### src/rtl/branch_predictor_gshare_if.sv
// Fetch/execute interface of the gshare branch predictor.
// The pipeline side uses the master modport and the predictor uses the slave modport.
interface branch_predictor_gshare_if #(
    parameter int WIDTH = 32,
    parameter int IDX   = 4
);
    logic [WIDTH-1:0] PCF;
    logic             StallF;
    logic             PredTakenF;
    logic [WIDTH-1:0] PredTargetF;
    logic [IDX-1:0]   PredIdxF;

    logic             BranchE;
    logic             JumpE;
    logic             TakenE;
    logic [WIDTH-1:0] PCE;
    logic [WIDTH-1:0] TargetE;
    logic             PredTakenE;
    logic [WIDTH-1:0] PredTargetE;
    logic [IDX-1:0]   PredIdxE;
    logic             MispredictE;
    logic [WIDTH-1:0] RecoverPCE;

    logic [31:0]      BranchCount;
    logic [31:0]      MispredCount;

    modport master (
        output PCF, StallF, BranchE, JumpE, TakenE, PCE, TargetE,
               PredTakenE, PredTargetE, PredIdxE,
        input  PredTakenF, PredTargetF, PredIdxF, MispredictE, RecoverPCE,
               BranchCount, MispredCount
    );

    modport slave (
        input  PCF, StallF, BranchE, JumpE, TakenE, PCE, TargetE,
               PredTakenE, PredTargetE, PredIdxE,
        output PredTakenF, PredTargetF, PredIdxF, MispredictE, RecoverPCE,
               BranchCount, MispredCount
    );
endinterface

### src/rtl/branch_predictor_gshare.sv
// Gshare direction predictor with a direct-mapped BTB. Lookup happens in fetch, and training happens in execute.
// Defining BPU_STATS_EN adds the resolved-branch and mispredict statistics counters.
module branch_predictor_gshare #(
    parameter int WIDTH     = 32,
    parameter int ENTRIES   = 16,
    parameter int HIST_BITS = 4,
    parameter int CTR_BITS  = 2
) (
    input  logic                     clk,
    input  logic                     rst,
    branch_predictor_gshare_if.slave bus
);
    localparam int IDX   = $clog2(ENTRIES);
    localparam int TAG_W = WIDTH - IDX - 2;
    localparam logic [CTR_BITS-1:0] CTR_INIT = {1'b0, {(CTR_BITS-1){1'b1}}};
    localparam logic [CTR_BITS-1:0] CTR_MAX  = '1;
    localparam logic [CTR_BITS-1:0] CTR_MIN  = '0;

    logic [CTR_BITS-1:0] ctr        [ENTRIES];
    logic [ENTRIES-1:0]  btb_valid;
    logic [TAG_W-1:0]    btb_tag    [ENTRIES];
    logic [WIDTH-1:0]    btb_target [ENTRIES];
    logic [ENTRIES-1:0]  btb_jump;
    logic [HIST_BITS-1:0] ghr;

    logic [IDX-1:0]   f_bidx;
    logic [IDX-1:0]   f_cidx;
    logic [TAG_W-1:0] f_tag;
    logic             f_hit;
    logic             f_taken;
    logic [IDX-1:0]   e_bidx;
    logic [TAG_W-1:0] e_tag;
    logic             e_any;
    logic             e_branch;
    logic             e_btb_wr;
    logic             unused_stall;

    // The lookup reads only current state. So a same-cycle update to the same entry becomes visible on the next cycle.
    assign f_bidx  = bus.PCF[IDX+1:2];
    assign f_cidx  = f_bidx ^ IDX'(ghr);
    assign f_tag   = bus.PCF[WIDTH-1:IDX+2];
    assign f_hit   = btb_valid[f_bidx] && (btb_tag[f_bidx] == f_tag);
    assign f_taken = f_hit && (btb_jump[f_bidx] || ctr[f_cidx][CTR_BITS-1]);

    assign bus.PredTakenF  = f_taken;
    assign bus.PredTargetF = f_taken ? btb_target[f_bidx] : bus.PCF + WIDTH'(4);
    assign bus.PredIdxF    = f_cidx;

    // When BranchE and JumpE are both set, the transfer is treated as a jump.
    assign e_any    = bus.BranchE | bus.JumpE;
    assign e_branch = bus.BranchE & ~bus.JumpE;
    assign e_btb_wr = e_any & bus.TakenE;
    assign e_bidx   = bus.PCE[IDX+1:2];
    assign e_tag    = bus.PCE[WIDTH-1:IDX+2];

    assign bus.MispredictE = e_any &&
                             ((bus.PredTakenE != bus.TakenE) ||
                              (bus.TakenE && (bus.PredTargetE != bus.TargetE)));
    assign bus.RecoverPCE  = bus.TakenE ? bus.TargetE : bus.PCE + WIDTH'(4);

    // A stalled fetch only holds PCF steady. The lookup has no state of its own to freeze.
    assign unused_stall = bus.StallF;

    always_ff @(posedge clk or negedge rst) begin
        if (!rst) begin
            for (int i = 0; i < ENTRIES; i++) begin
                ctr[i] <= CTR_INIT;
            end
            btb_valid <= '0;
            btb_jump  <= '0;
            ghr       <= '0;
        end else begin
            if (e_branch) begin
                if (bus.TakenE) begin
                    if (ctr[bus.PredIdxE] != CTR_MAX)
                        ctr[bus.PredIdxE] <= ctr[bus.PredIdxE] + CTR_BITS'(1);
                end else begin
                    if (ctr[bus.PredIdxE] != CTR_MIN)
                        ctr[bus.PredIdxE] <= ctr[bus.PredIdxE] - CTR_BITS'(1);
                end
                ghr <= HIST_BITS'({ghr, bus.TakenE});
            end
            if (e_btb_wr) begin
                btb_valid[e_bidx] <= 1'b1;
                btb_jump[e_bidx]  <= bus.JumpE;
            end
        end
    end

    // The tag and target of an entry are meaningful only while its valid bit is set, so they need no reset.
    always_ff @(posedge clk) begin
        if (e_btb_wr) begin
            btb_tag[e_bidx]    <= e_tag;
            btb_target[e_bidx] <= bus.TargetE;
        end
    end

`ifdef BPU_STATS_EN
    logic [31:0] branch_cnt;
    logic [31:0] mispred_cnt;

    always_ff @(posedge clk or negedge rst) begin
        if (!rst) begin
            branch_cnt  <= '0;
            mispred_cnt <= '0;
        end else begin
            if (e_any)
                branch_cnt <= branch_cnt + 32'd1;
            if (bus.MispredictE)
                mispred_cnt <= mispred_cnt + 32'd1;
        end
    end

    assign bus.BranchCount  = branch_cnt;
    assign bus.MispredCount = mispred_cnt;
`else
    assign bus.BranchCount  = '0;
    assign bus.MispredCount = '0;
`endif
endmodule
### src/flat_wrapper.sv
// flat-port wrapper written by rule: the top's interface ports become plain ports
module branch_predictor_gshare_flat 
#(
    parameter int WIDTH     = 32,
    parameter int ENTRIES   = 16,
    parameter int HIST_BITS = 4,
    parameter int CTR_BITS  = 2
)
  (clk, rst, bus_PCF, bus_StallF, bus_BranchE, bus_JumpE, bus_TakenE, bus_PCE, bus_TargetE, bus_PredTakenE, bus_PredTargetE, bus_PredIdxE, bus_PredTakenF, bus_PredTargetF, bus_PredIdxF, bus_MispredictE, bus_RecoverPCE, bus_BranchCount, bus_MispredCount);
  branch_predictor_gshare_if #(.WIDTH(WIDTH)) bus_i ();
  input  logic clk;
  input  logic rst;
  input wire logic [$bits(bus_i.PCF)-1:0] bus_PCF;
  input wire logic [$bits(bus_i.StallF)-1:0] bus_StallF;
  input wire logic [$bits(bus_i.BranchE)-1:0] bus_BranchE;
  input wire logic [$bits(bus_i.JumpE)-1:0] bus_JumpE;
  input wire logic [$bits(bus_i.TakenE)-1:0] bus_TakenE;
  input wire logic [$bits(bus_i.PCE)-1:0] bus_PCE;
  input wire logic [$bits(bus_i.TargetE)-1:0] bus_TargetE;
  input wire logic [$bits(bus_i.PredTakenE)-1:0] bus_PredTakenE;
  input wire logic [$bits(bus_i.PredTargetE)-1:0] bus_PredTargetE;
  input wire logic [$bits(bus_i.PredIdxE)-1:0] bus_PredIdxE;
  output wire logic [$bits(bus_i.PredTakenF)-1:0] bus_PredTakenF;
  output wire logic [$bits(bus_i.PredTargetF)-1:0] bus_PredTargetF;
  output wire logic [$bits(bus_i.PredIdxF)-1:0] bus_PredIdxF;
  output wire logic [$bits(bus_i.MispredictE)-1:0] bus_MispredictE;
  output wire logic [$bits(bus_i.RecoverPCE)-1:0] bus_RecoverPCE;
  output wire logic [$bits(bus_i.BranchCount)-1:0] bus_BranchCount;
  output wire logic [$bits(bus_i.MispredCount)-1:0] bus_MispredCount;
  assign bus_i.PCF = bus_PCF;
  assign bus_i.StallF = bus_StallF;
  assign bus_i.BranchE = bus_BranchE;
  assign bus_i.JumpE = bus_JumpE;
  assign bus_i.TakenE = bus_TakenE;
  assign bus_i.PCE = bus_PCE;
  assign bus_i.TargetE = bus_TargetE;
  assign bus_i.PredTakenE = bus_PredTakenE;
  assign bus_i.PredTargetE = bus_PredTargetE;
  assign bus_i.PredIdxE = bus_PredIdxE;
  assign bus_PredTakenF = bus_i.PredTakenF;
  assign bus_PredTargetF = bus_i.PredTargetF;
  assign bus_PredIdxF = bus_i.PredIdxF;
  assign bus_MispredictE = bus_i.MispredictE;
  assign bus_RecoverPCE = bus_i.RecoverPCE;
  assign bus_BranchCount = bus_i.BranchCount;
  assign bus_MispredCount = bus_i.MispredCount;
  branch_predictor_gshare #(.WIDTH(WIDTH), .ENTRIES(ENTRIES), .HIST_BITS(HIST_BITS), .CTR_BITS(CTR_BITS)) u_core (.clk(clk), .rst(rst), .bus(bus_i));
endmodule
### config.mk
export PLATFORM = ihp-sg13g2
export DESIGN_NAME = branch_predictor_gshare_flat
export DESIGN_NICKNAME = d
export VERILOG_FILES = /design/src/rtl/branch_predictor_gshare_if.sv /design/src/rtl/branch_predictor_gshare.sv /design/src/flat_wrapper.sv
export SDC_FILE = /design/constraint.sdc
export NUM_CORES = 1
export LEC_CHECK = 0
export BUFFER_PORTS_ARGS = -buffer_cell sg13g2_buf_2
export CORE_MARGIN = 30
export CORE_UTILIZATION = 55
export DETAILED_ROUTE_END_ITERATION = 7
export MAX_ROUTING_LAYER = Metal4
export PLACE_DENSITY_LB_ADDON = 0.3
export SYNTH_ARGS = -nofsm -noshare
export SYNTH_HDL_FRONTEND = slang
export SYNTH_SLANG_ARGS = --single-unit
### constraint.sdc
create_clock -name clk -period 2.8 [get_ports clk]
set_clock_uncertainty 0.05 [all_clocks]
set_input_delay 0.28 -clock clk [delete_from_list [all_inputs] [get_ports clk]]
set_output_delay 0.28 -clock clk [all_outputs]
set_load 0.005 [all_outputs]
# Yosys cells after proc, flatten, opt, wreduce, memory -nomap -nowiden

Memories as Yosys holds them, arrays and structs flattened.
Cells that the tools add are included.

Memories kept: 2
Output and inout bits: 134
Register bits: 68
Input port bits: 139
RAM bits: 928
Word-level logic and storage cells: 79

Memories:

| memory            | words | width | read ports | clocked after memory_dff | wr ports | RTL line                      | RTL |
|---|---|---|---|---|---|---|---|
| u_core.btb_target | 16    | 32    | 1          | 0                        | 1        | branch_predictor_gshare.sv:22 | `logic [WIDTH-1:0] btb_target [ENTRIES];` |
| u_core.btb_tag    | 16    | 26    | 1          | 0                        | 1        | branch_predictor_gshare.sv:21 | `logic [TAG_W-1:0] btb_tag [ENTRIES];` |

Reductions and logical operators: 11
Bitwise gates (word level): 8
Add/sub/neg operators: 4
Multiplexer cells: 24
Order comparisons: 6
Equal/unequal tests: 5

Operators by type and width:

| operator              | count |
|---|---|
| $mux 32               | 5 |
| $add 32x3->32 const B | 2 |
| $bwmux 32             | 2 |
| $ne 32x32->1          | 1 |
| $eq 26x26->1          | 1 |
| $bmux 2 s4            | 2 |
| $bwmux 16             | 1 |
| $or 16x16->16         | 1 |
| $ge 5x5->1 const B    | 2 |
| $lt 4x5->1 const B    | 2 |
| $mux 2                | 5 |
| $not 4->5             | 2 |
| $bmux 1 s4            | 2 |
| $demux 2 s4           | 1 |
| $logic_and 1x1->1     | 6 |
| $lt 5x1->1 const B    | 1 |
| $mux 1                | 5 |
| $demux 1 s4           | 1 |
| $ge 4x1->1 const B    | 1 |
| $reduce_bool 2->1     | 2 |
| $xor 4x4->4           | 1 |
| $reduce_and 3->1      | 1 |
| $add 2x1->2 const B   | 1 |
| $and 1x1->1           | 2 |
| other kinds (7)       | 8 |

# Logic depth before layout (Yosys ltp)

Gate-level depths: netlist of the first run.

Depth in word-level cells: 8
Gate-level depth with buffers: 14
Depth with buffers taken out: 8

# Worst setup path after synthesis of the first run

Ideal clock, no wire load.

Kind: input port to output port
From: in bus_PCF[2]
To: out bus_PredTargetF[10]
Slack: 532 ps
Path buffers: 6
Cell stages on the path: 12
Data arrival time: 1938 ps
Required time: 2470 ps
Cell sequence: buf_8 buf_8 buf_4 buf_8 mux4_1 a221oi_1 xor2_1 nand4_1 nor4_1 buf_2 buf_8 mux2_1

Longest elaborated chain between the ends: 8
Elaborated cells on any way between the ends: 17
Those cells by class: 1 x add/sub; 1 x eq/ne; 8 x mux; 2 x bitwise; 3 x reduce/logical; 2 x memory

RTL lines:

| element                                                               | RTL line                      | RTL |
|---|---|---|
| start: declaration                                                    | flat_wrapper.sv:13            | `input wire logic [$bits(bus_i.PCF)-1:0] bus_PCF;` |
| parallel branches: the longest is 7 deep, another holds $mem_v2 16x26 | n/a                           |  |
| $mux 32 *                                                             | branch_predictor_gshare.sv:46 | `assign bus.PredTargetF = f_taken ? btb_target[f_bidx] : bus.PCF + WIDTH'(4);` |
| end: declaration                                                      | flat_wrapper.sv:24            | `output wire logic [$bits(bus_i.PredTargetF)-1:0] bus_PredTargetF;` |

Mark *: on every way between the ends. The select of a mux whose other input is x is not followed.

# Final worst setup path of the first run

From: in bus_PCF[3]
To: out bus_PredTargetF[22]

Same word-level chain as after synthesis.

==> results of run 1 <==
worst max-delay path by stage:
stage          cells past startpoint  slack (ns)                   to        from
5_1_grt                           15       -0.08  bus_PredTargetF[12]  bus_PCF[3]
3_5_place_dp                      14        -0.1  bus_PredTargetF[21]  bus_PCF[2]
3_3_place_gp                      15       -0.13  bus_PredTargetF[22]  bus_PCF[5]
2_1_floorplan                     12        0.53  bus_PredTargetF[10]  bus_PCF[2]
6_report                          15        0.02  bus_PredTargetF[22]  bus_PCF[3]
4_1_cts                           14       0.004  bus_PredTargetF[31]  bus_PCF[5]
flip-flops by register name, summed over array words and instances (netlist names):
| register | flops |
|---|---|
| u_core.btb_target | 512 |
| u_core.btb_valid | 16 |
| u_core.btb_jump | 16 |
| u_core.btb_tag | 416 |
| u_core.ghr | 4 |
| u_core.ctr | 32 |
power by group through the flow:
stage | clock network [mW] | logic, mW | registers [mW]
5_1_grt | 14.2 | 5.32 | 25.1
6_report | 13.7 | 4.95 | 24.9
4_1_cts | 13.7 | 4.89 | 24.9
3_3_place_gp | 0 | 4.71 | 24.9
2_1_floorplan | 0 | 3.83 | 24.5
3_5_place_dp | 0 | 4.81 | 25.0
repair_timing:
item,4_1_cts,5_1_grt
endpoints found under the hold margin,12,1
hold buffers,7,1
gates resized for setup,12,19
endpoints found under the setup margin,32,33
setup buffers,3,7
pin swaps,3,12
final cells by class:
type | instances | area [um2]
tie cells | 992 | 7200
repair buffers | 732 | 6960
multi-input cells | 1826 | 35200
fillers | 6581 | 52000
flip-flops and latches | 996 | 48800
inverters | 25 | 142
clock buffers | 177 | 8030
clock inverters | 1 | 10.9
through the flow:
stage	instances	util (%)	TNS [ns]	area (um2)
4_1_cts	4741	67.0	0	106000
5_1_grt	4749	67.1	-1.80	106000
2_1_floorplan	4278	-	0	94900
3_3_place_gp	4553	61.8	-3.08	97800
6_report	4749	67.1	0	106000
3_5_place_dp	4553	61.8	-1.97	97800
cells by family after synthesis:
| group | synth area share (%) |
|---|---|
| compound gates | 0.770 |
| xor+xnor | 2.02 |
| buf+inv | 4.38 |
| flops | 55.6 |
| mux | 34.1 |
| other cells | 0.0165 |
| simple gates | 3.08 |
worst max-delay path, delay by kind of cell:
kind                   cells  cell delay (ns)
AO/OA/AOI/OAI              1             0.15
XOR/XNOR                   1             0.14
buffers and inverters      8             1.13
multiplexers               3             0.45
AND/OR/NAND/NOR            2             0.28
cells in the mapped netlist (20+ instances only):
cell      count
nand3_1      22
a22oi_1      23
buf_2        40
buf_4        20
xnor2_1      92
o21ai_1      38
nand2_1      77
inv_1        24
nor2_1       43
nor3_1       21
or2_1        20
mux2_1     1061
dfrbpq_1    996
xor2_1       30
buf_1       362
mux4_1      281
nand4_1      28
per-layer routing:
layer | part of all wire, % | vias up | GRT usage [%] | wire [um]
Metal5 | 0 | - | - | 0
Metal4 | 1.8 | 0 | 0.142 | 3300
Metal3 | 49 | 418 | 20.4 | 92800
Metal2 | 49 | 14000 | 25.3 | 92400
Metal1 | - | 14900 | - | -
==> flow_summary.toml, run 1 <==
[cts]
numCtsBuffers = 174
cts_tree = "built"
h-tree-depth = 5
cts_root_buf = "buf_16"
cts.clk_slew.worst_paths_ns = 0.02
insertion_delay_ns = 0.40
cts_buffer_depth = 4
cts_sinks = 996

[floorplanning]
io_pins = 273
tap_cells = 0
fp.dieArea_mm2 = 0.211
core_mm2 = 0.158
die_h_um = 459
rows = 105
die_w_um = 459
initial_core_util_pct = 55.4

[setup_path]
start_kind = "primary input"
path_max_fanout = 8
reg2reg_to = "u_core.ctr[30]$_DFFE_PN1P_"
crit_path_cell_trace = "buf_2 > buf_2 > buf_2 > buf_2 > mux4_1 > mux2_1 > xor2_1 > o21ai_1 > nand2_1 > nor4_2 > buf_4 > buf_16 > buf_8 > mux2_1 > buf_2"
path_common_cell = "buf_2"
slowest_delay_ns = 0.21
critPathArrivalTime_ns = 2.45
cp_slowest_cell = "buf_2"
reg2reg_from = "u_core.ctr[15]$_DFFE_PN0P_"
ff2ff_setup_slack_ns = 1.12
worstPathRequired_ns = 2.47
crit_type = "in -> out"
r2r_cells = 8
worstSetupEndpointType = "primary output"

[power]
p_clk_share_pct = 31.4
power_density_mw_per_mm2 = 409
power_frac_comb_pct = 11.4
swShare_pct = 17.3
ir_drop_v = 0.00763
intPower_mw = 35.9
power_mw = 43.5
p_leak_nw = 4120
power.switching_mw = 7.53
p_seq_share_pct = 57.2

[place]
dp_hpwl_um = 144000
io_buffers = 207
post-place-ws_ns = -0.0999
gp_congestion = 0.736

[synth]
syn_area_mm2 = 0.0878
netlist-cell-type-count = 36
synth_area_leader_cell = "dfrbpq_1"
synth_top_area_share_pct = 55.6
synthFlopType = "dfrbpq_1"
syn_inst = 3288
synth_area_leaders = "dfrbpq_1, mux2_1, mux4_1, buf_1, xnor2_1"
ys_ff_latch = 996
yosys_warnings = 1
syn_area_per_cell_um2 = 26.7
yosysSeqAreaShare_pct = 55.6

[routing]
via_per_inst = 6.17
dr.first_iter.drc_count = 1403
drtAntennaViolNets = 0
routed_wl_um = 189000
firstDrtPassIters = 4
drc = 0
wl_per_cell_um = 39.7
vias = 29300

[run]
max-cap-violations = 0

[timing]
finalHoldViolCount = 0
layout_setup_ws_ns = 0.0196
drv_slew = 0
finalSetupViolations = 0
rsz0062_at_grt = "yes"
max_clock_freq_mhz = 360
relSlewSlack_pct = 59.5
fin_crit_ns = 2.78
drv_fanout = 1
tightest_slew_ns = 1.02
holdWs_ns = 0.0916
finalCritPeriodShare_pct = 99.3

[global_route]
grtUsageTotal_pct = 15.7
antenna_found_initial = 0
first_global_vias = 32100
grt_overflow = 0
grt_pass1_wl_um = 270000
grt_max_degree = 17

[final_layout]
area_growth_pct = 21.1
diodes = 0
finalNetCount = 4886
final_common_cell = "mux2_1"
drive_gt1_share_pct = 11.4
most-common-layout-cells = "mux2_1, dfrbpq_1, tiehi, buf_1, mux4_1"

[min_path]
hold_class = "in -> reg"
hp-start = "bus_TargetE[31]"
hold_path_end = "u_core.btb_target[13][31]$_DFFE_PP_"
min_delay_path_depth = 2

[run_status]
outcome = "finished, violations left"
violations = "fanout limit"
No activity file was read; power rests on OpenSTA's default activity.
==> inputs of run 2 (changes only) <==
Settings changed: SETUP_SLACK_MARGIN set to 0.4.
==> flow_summary.toml, run 2 (synthesized netlist as in run 1, its figures left out) <==
[routing]
firstDrtPassIters = 5
drc = 0
drtAntennaViolNets = 0
dr.first_iter.drc_count = 1534
wl_per_cell_um = 39.6
routed_wl_um = 189000
via_per_inst = 6.18
vias = 29500

[final_layout]
nFillCells = 6538
drive_gt1_share_pct = 12.1
final_area_mm2 = 0.107
reg.largest.list = "u_core.btb_target (512), u_core.btb_tag (416), u_core.ctr (32)"
final_cells = 4775
final_common_cell = "mux2_1"
largest_register_ff_count = 512
regMostFlops = "u_core.btb_target"
finalNetCount = 4907
multi_input_area_mm2 = 0.0352
final_core_util_pct = 67.5
final-seq-area_mm2 = 0.0488
most-common-layout-cells = "mux2_1, dfrbpq_1, tiehi, buf_1, mux4_1"
area_growth_pct = 21.7

[power]
power_density_mw_per_mm2 = 407
swShare_pct = 17.3
p_leak_nw = 4100
power_frac_comb_pct = 11.5
p_seq_share_pct = 57.2
p_clk_share_pct = 31.4
power.switching_mw = 7.55
ir_drop_v = 0.00757
power_mw = 43.5
intPower_mw = 36.0

[timing]
relSlewSlack_pct = 61.7
drv_fanout = 2
tightest_slew_ns = 0.959
layout_setup_ws_ns = 0.0166
max_clock_freq_mhz = 359
fin_crit_ns = 2.78
drv_slew = 0
rsz0062_at_grt = "yes"
setup_tns_ns = 0
holdWs_ns = 0.0933
finalSetupViolations = 0
finalCritPeriodShare_pct = 99.4
finalHoldViolCount = 0

[place]
gp_congestion = 0.736
dpl-instance-area_mm2 = 0.0978
dp_hpwl_um = 144000
io_buffers = 207
dp.cells = 4553
post-place-ws_ns = -0.0999

[setup_path]
worstSetupEndpointType = "primary output"
crit_type = "in -> out"
reg2reg_to = "u_core.ctr[30]$_DFFE_PN1P_"
worstPathRequired_ns = 2.47
path_max_fanout = 8
r2r_cells = 8
reg2reg_from = "u_core.ctr[21]$_DFFE_PN0P_"
ff2ff_setup_slack_ns = 1.12
critPathArrivalTime_ns = 2.45
start_kind = "primary input"

[run_status]
outcome = "finished, violations left"
violations = "fanout limit"

[floorplanning]
die_h_um = 459
core_mm2 = 0.158
tap_cells = 0
fp.dieArea_mm2 = 0.211
io_pins = 273
die_w_um = 459
initial_core_util_pct = 55.4
rows = 105

[cts]
cts_root_buf = "buf_16"
cts_sinks = 996
numCtsBuffers = 174
cts_buffer_depth = 4
cts.clk_slew.worst_paths_ns = 0.02
cts_tree = "built"
h-tree-depth = 5
insertion_delay_ns = 0.40

[min_path]
min_delay_path_depth = 2
hold_class = "in -> reg"
hold_path_end = "u_core.btb_target[11][11]$_DFFE_PP_"
hp-start = "bus_TargetE[11]"

[global_route]
antenna_found_initial = 1
first_global_vias = 32200
grt_overflow = 0
grtUsageTotal_pct = 15.7
grt_max_degree = 17
grt_pass1_wl_um = 270000

[run]
max-cap-violations = 0
==> run 2: cell count changes in the layout (fill, tap and decap cells not counted), moves of 4 or more <==
cell | previous run | this run
buf_4 | 26 | 31
nor3_1 | 20 | 16
nor3_2 | 2 | 6
dfrbpq_2 | 2 | 7
dfrbpq_1 | 994 | 989
buf_8 | 38 | 48
antennanp | 0 | 5
==> run 2: area by class of cell <==
class,instances,area share (%)
diodes,5,0.0255
clock buffers,177,7.51
clock inverters,1,0.0102
inverters,25,0.134
multi-input cells,1826,33.0
flip-flops and latches,996,45.7
tie cells,992,6.74
repair buffers,753,6.91
==> run 2: critical path, stage by stage <==
cell and delay, ns:
buf_2 0.10, buf_8 0.11, buf_2 0.17, mux4_1 0.18
mux4_1 0.28, xnor2_1 0.10, buf_2 0.12, and4_1 0.17
nand4_1 0.14, nor4_2 0.17, buf_4 0.17, buf_8 0.11
buf_8 0.08, mux2_1 0.16, buf_2 0.09
==> run 2: repair_timing <==
item,CTS,global route
gates resized for setup,41,40
hold buffers,10,1
endpoints found under the setup margin,44,45
endpoints found under the hold margin,12,1
pin swaps,28,36
setup buffers,18,10
==> run 2: how the worst max path moves through the flow <==
stage,from,end,slack (ns),cells past startpoint
2_1_floorplan,bus_PCF[2],bus_PredTargetF[10],0.53,12
3_3_place_gp,bus_PCF[5],bus_PredTargetF[22],-0.13,15
3_5_place_dp,bus_PCF[2],bus_PredTargetF[21],-0.1,14
4_1_cts,u_core.btb_tag[10][22]$_DFFE_PP_,bus_PredTargetF[31],0.02,13
5_1_grt,u_core.btb_tag[15][22]$_DFFE_PP_,bus_PredTargetF[8],-0.07,13
6_report,bus_PCF[3],bus_PredTargetF[4],0.02,15
==> run 2: power groups by stage <==
stage	combinational, mW	sequential [mW]	clock (mW)
after floorplan	3.83	24.5	0
after global placement	4.71	24.9	0
after detailed placement	4.81	25.0	0
after CTS	4.92	24.9	13.7
after global routing	5.35	25.1	14.2
final	5.00	24.9	13.7
==> run 2: per-layer routing <==
layer	up-vias	wire length, um	global-route usage [%]
Metal5	-	0	-
Metal3	503	93000	20.4
Metal4	0	3980	0.251
Metal2	14000	92300	25.4
Metal1	15000	-	-
==> inputs of run 3 (changes only) <==
Clock period 2.8 ns to 2.7 ns, I/O delays scaled along.
==> flow_summary.toml, run 3 (synthesized netlist as in run 1, its figures left out) <==
[timing]
drv_slew = 0
fin_crit_ns = 2.72
finalCritPeriodShare_pct = 101
drv_fanout = 1
layout_setup_ws_ns = -0.0158
relSlewSlack_pct = 75.3
finalHoldViolCount = 0
tightest_slew_ns = 0.619
rsz0062_at_grt = "yes"
max_clock_freq_mhz = 368
holdWs_ns = 0.0768
finalSetupViolations = 11

[setup_path]
cp_slowest_cell = "mux4_1"
slowest_delay_ns = 0.25
cp.buffers_inverters = 9
crit_type = "in -> out"
crit_path_cell_trace = "buf_8 > buf_8 > buf_8 > buf_8 > mux2_1 > mux4_1 > xnor2_1 > nand2_1 > o21ai_1 > nand4_1 > nor4_2 > buf_2 > buf_8 > buf_16 > buf_8 > mux2_1 > buf_2"
path_max_fanout = 8
start_kind = "primary input"
critPathArrivalTime_ns = 2.40
critical-path-top-delay-family = "buffers and inverters"
path_common_cell = "buf_8"
worstPathRequired_ns = 2.38
worstSetupEndpointType = "primary output"

[power]
intPower_mw = 37.3
power_mw = 45.1
p_leak_nw = 4080
power.switching_mw = 7.81
power_frac_comb_pct = 11.5
ir_drop_v = 0.00848
p_clk_share_pct = 31.3
power_density_mw_per_mm2 = 421
swShare_pct = 17.3
p_seq_share_pct = 57.2

[floorplanning]
die_h_um = 459
core_mm2 = 0.158
tap_cells = 0
io_pins = 273
die_w_um = 459
initial_core_util_pct = 55.4
rows = 105
fp.dieArea_mm2 = 0.211

[place]
gp_congestion = 0.732
post-place-ws_ns = -1.21
dp_hpwl_um = 146000
io_buffers = 207

[cts]
h-tree-depth = 5
cts_buffer_depth = 4
insertion_delay_ns = 0.40
cts_root_buf = "buf_16"
cts_tree = "built"
numCtsBuffers = 174
cts_sinks = 996
cts.clk_slew.worst_paths_ns = 0.02

[global_route]
grt_max_degree = 17
grt_overflow = 0
grt_pass1_wl_um = 272000
antenna_found_initial = 1
first_global_vias = 32400
grtUsageTotal_pct = 15.8

[routing]
routedLengthmetal2_um = 93700
dr.first_iter.drc_count = 1463
firstDrtPassIters = 5
via_per_inst = 6.18
route.metal4.wl_um = 3600
routed_wl_um = 190000
drtAntennaViolNets = 0
wl_per_cell_um = 39.5
metal3_wirelength_um = 92800
drc = 0
vias = 29700

[final_layout]
reg.largest.list = "u_core.btb_target (512), u_core.btb_tag (416), u_core.ctr (32)"
largest_register_ff_count = 512
most-common-layout-cells = "mux2_1, dfrbpq_1, tiehi, buf_1, mux4_1"
final_common_cell = "mux2_1"
nFillCells = 6567
area_growth_pct = 22.1
regMostFlops = "u_core.btb_target"
drive_gt1_share_pct = 11.8
finalNetCount = 4949

[run_status]
violations = "fanout limit, setup timing"
outcome = "finished, violations left"

[run]
max-cap-violations = 0

[min_path]
hold_class = "in -> reg"
-- run 3: changes by cell type in the layout (fill, tap and decap cells not counted), sizes merged --
cell / previous run / this run
buf: 919 / 962
antennanp: 5 / 1
dlygate4sd3: 11 / 10
-- run 3: area by class of cell --
| type | count | area, um2 | area share, % |
|---|---|---|---|
| Clock buffer | 177 | 8030 | 7.49 |
| Timing Repair Buffer | 795 | 7740 | 7.22 |
| Tie cell | 992 | 7200 | 6.72 |
| Antenna cell | 1 | 5.44 | 0.00508 |
| Inverter | 25 | 138 | 0.129 |
| Multi-Input combinational cell | 1826 | 35300 | 32.9 |
| Sequential cell | 996 | 48800 | 45.5 |
| Clock inverter | 1 | 10.9 | 0.0102 |
-- run 3: worst register-to-register path: stages (launching register included) --
cell      delay, ns
dfrbpq_1       0.19
mux4_1         0.21
mux4_1         0.22
nand2b_1       0.06
mux2_1         0.15
nor2b_1        0.14
nor2b_1        0.21
and2_1         0.18
mux2_1         0.18
-- run 3: worst paths after layout --
path / start / to / slack, ns / depth (start not counted)
min in group asynchronous: rst / u_core.ctr[29]$_DFFE_PN0P_ / 0.42 / 2
min reg2reg: u_core.btb_jump[14]$_DFFE_PN0P_ / u_core.btb_jump[14]$_DFFE_PN0P_ / 0.25 / 2
max in group asynchronous: rst / u_core.ctr[12]$_DFFE_PN1P_ / 1.39 / 5
min: bus_PCE[6] / u_core.btb_tag[3][0]$_DFFE_PP_ / 0.08 / 2
max reg2reg: u_core.ctr[3]$_DFFE_PN0P_ / u_core.ctr[22]$_DFFE_PN1P_ / 1.01 / 8
max: bus_PCF[2] / bus_PredTargetF[5] / -0.02 / 17
-- run 3: power by group through the flow --
stage | registers [mW] | logic [mW] | clock network [mW]
2_1_floorplan | 25.4 | 3.98 | 0
3_3_place_gp | 25.8 | 4.92 | 0
3_5_place_dp | 25.9 | 5.01 | 0
4_1_cts | 25.8 | 5.13 | 14.1
5_1_grt | 26.0 | 5.57 | 14.7
6_report | 25.8 | 5.20 | 14.1
-- run 3: timing repair --
item,4_1_cts,5_1_grt
hold endpoints to repair,13,4
setup buffers,28,5
endpoints found under the setup margin,48,46
hold buffers,8,2
pin swaps,36,16
resized for setup,66,19
-- run 3: metal layers --
layer	share of wire (%)	track usage, %	up-vias
Metal5	0	-	-
Metal4	1.9	0.115	0
Metal3	49	20.2	512
Metal2	49	25.9	14200
Metal1	-	-	15100
-- run 3: stage by stage --
stage	instance area (um2)	cells	TNS, ns	utilization (%)
global route	107000	4813	-3.97	67.7
detailed placement	98000	4591	-36.57	61.9
global placement	98000	4590	-23.94	61.9
floorplan	94900	4278	0	-
finish	107000	4813	-0.0750	67.7
CTS	107000	4805	-0.720	67.6
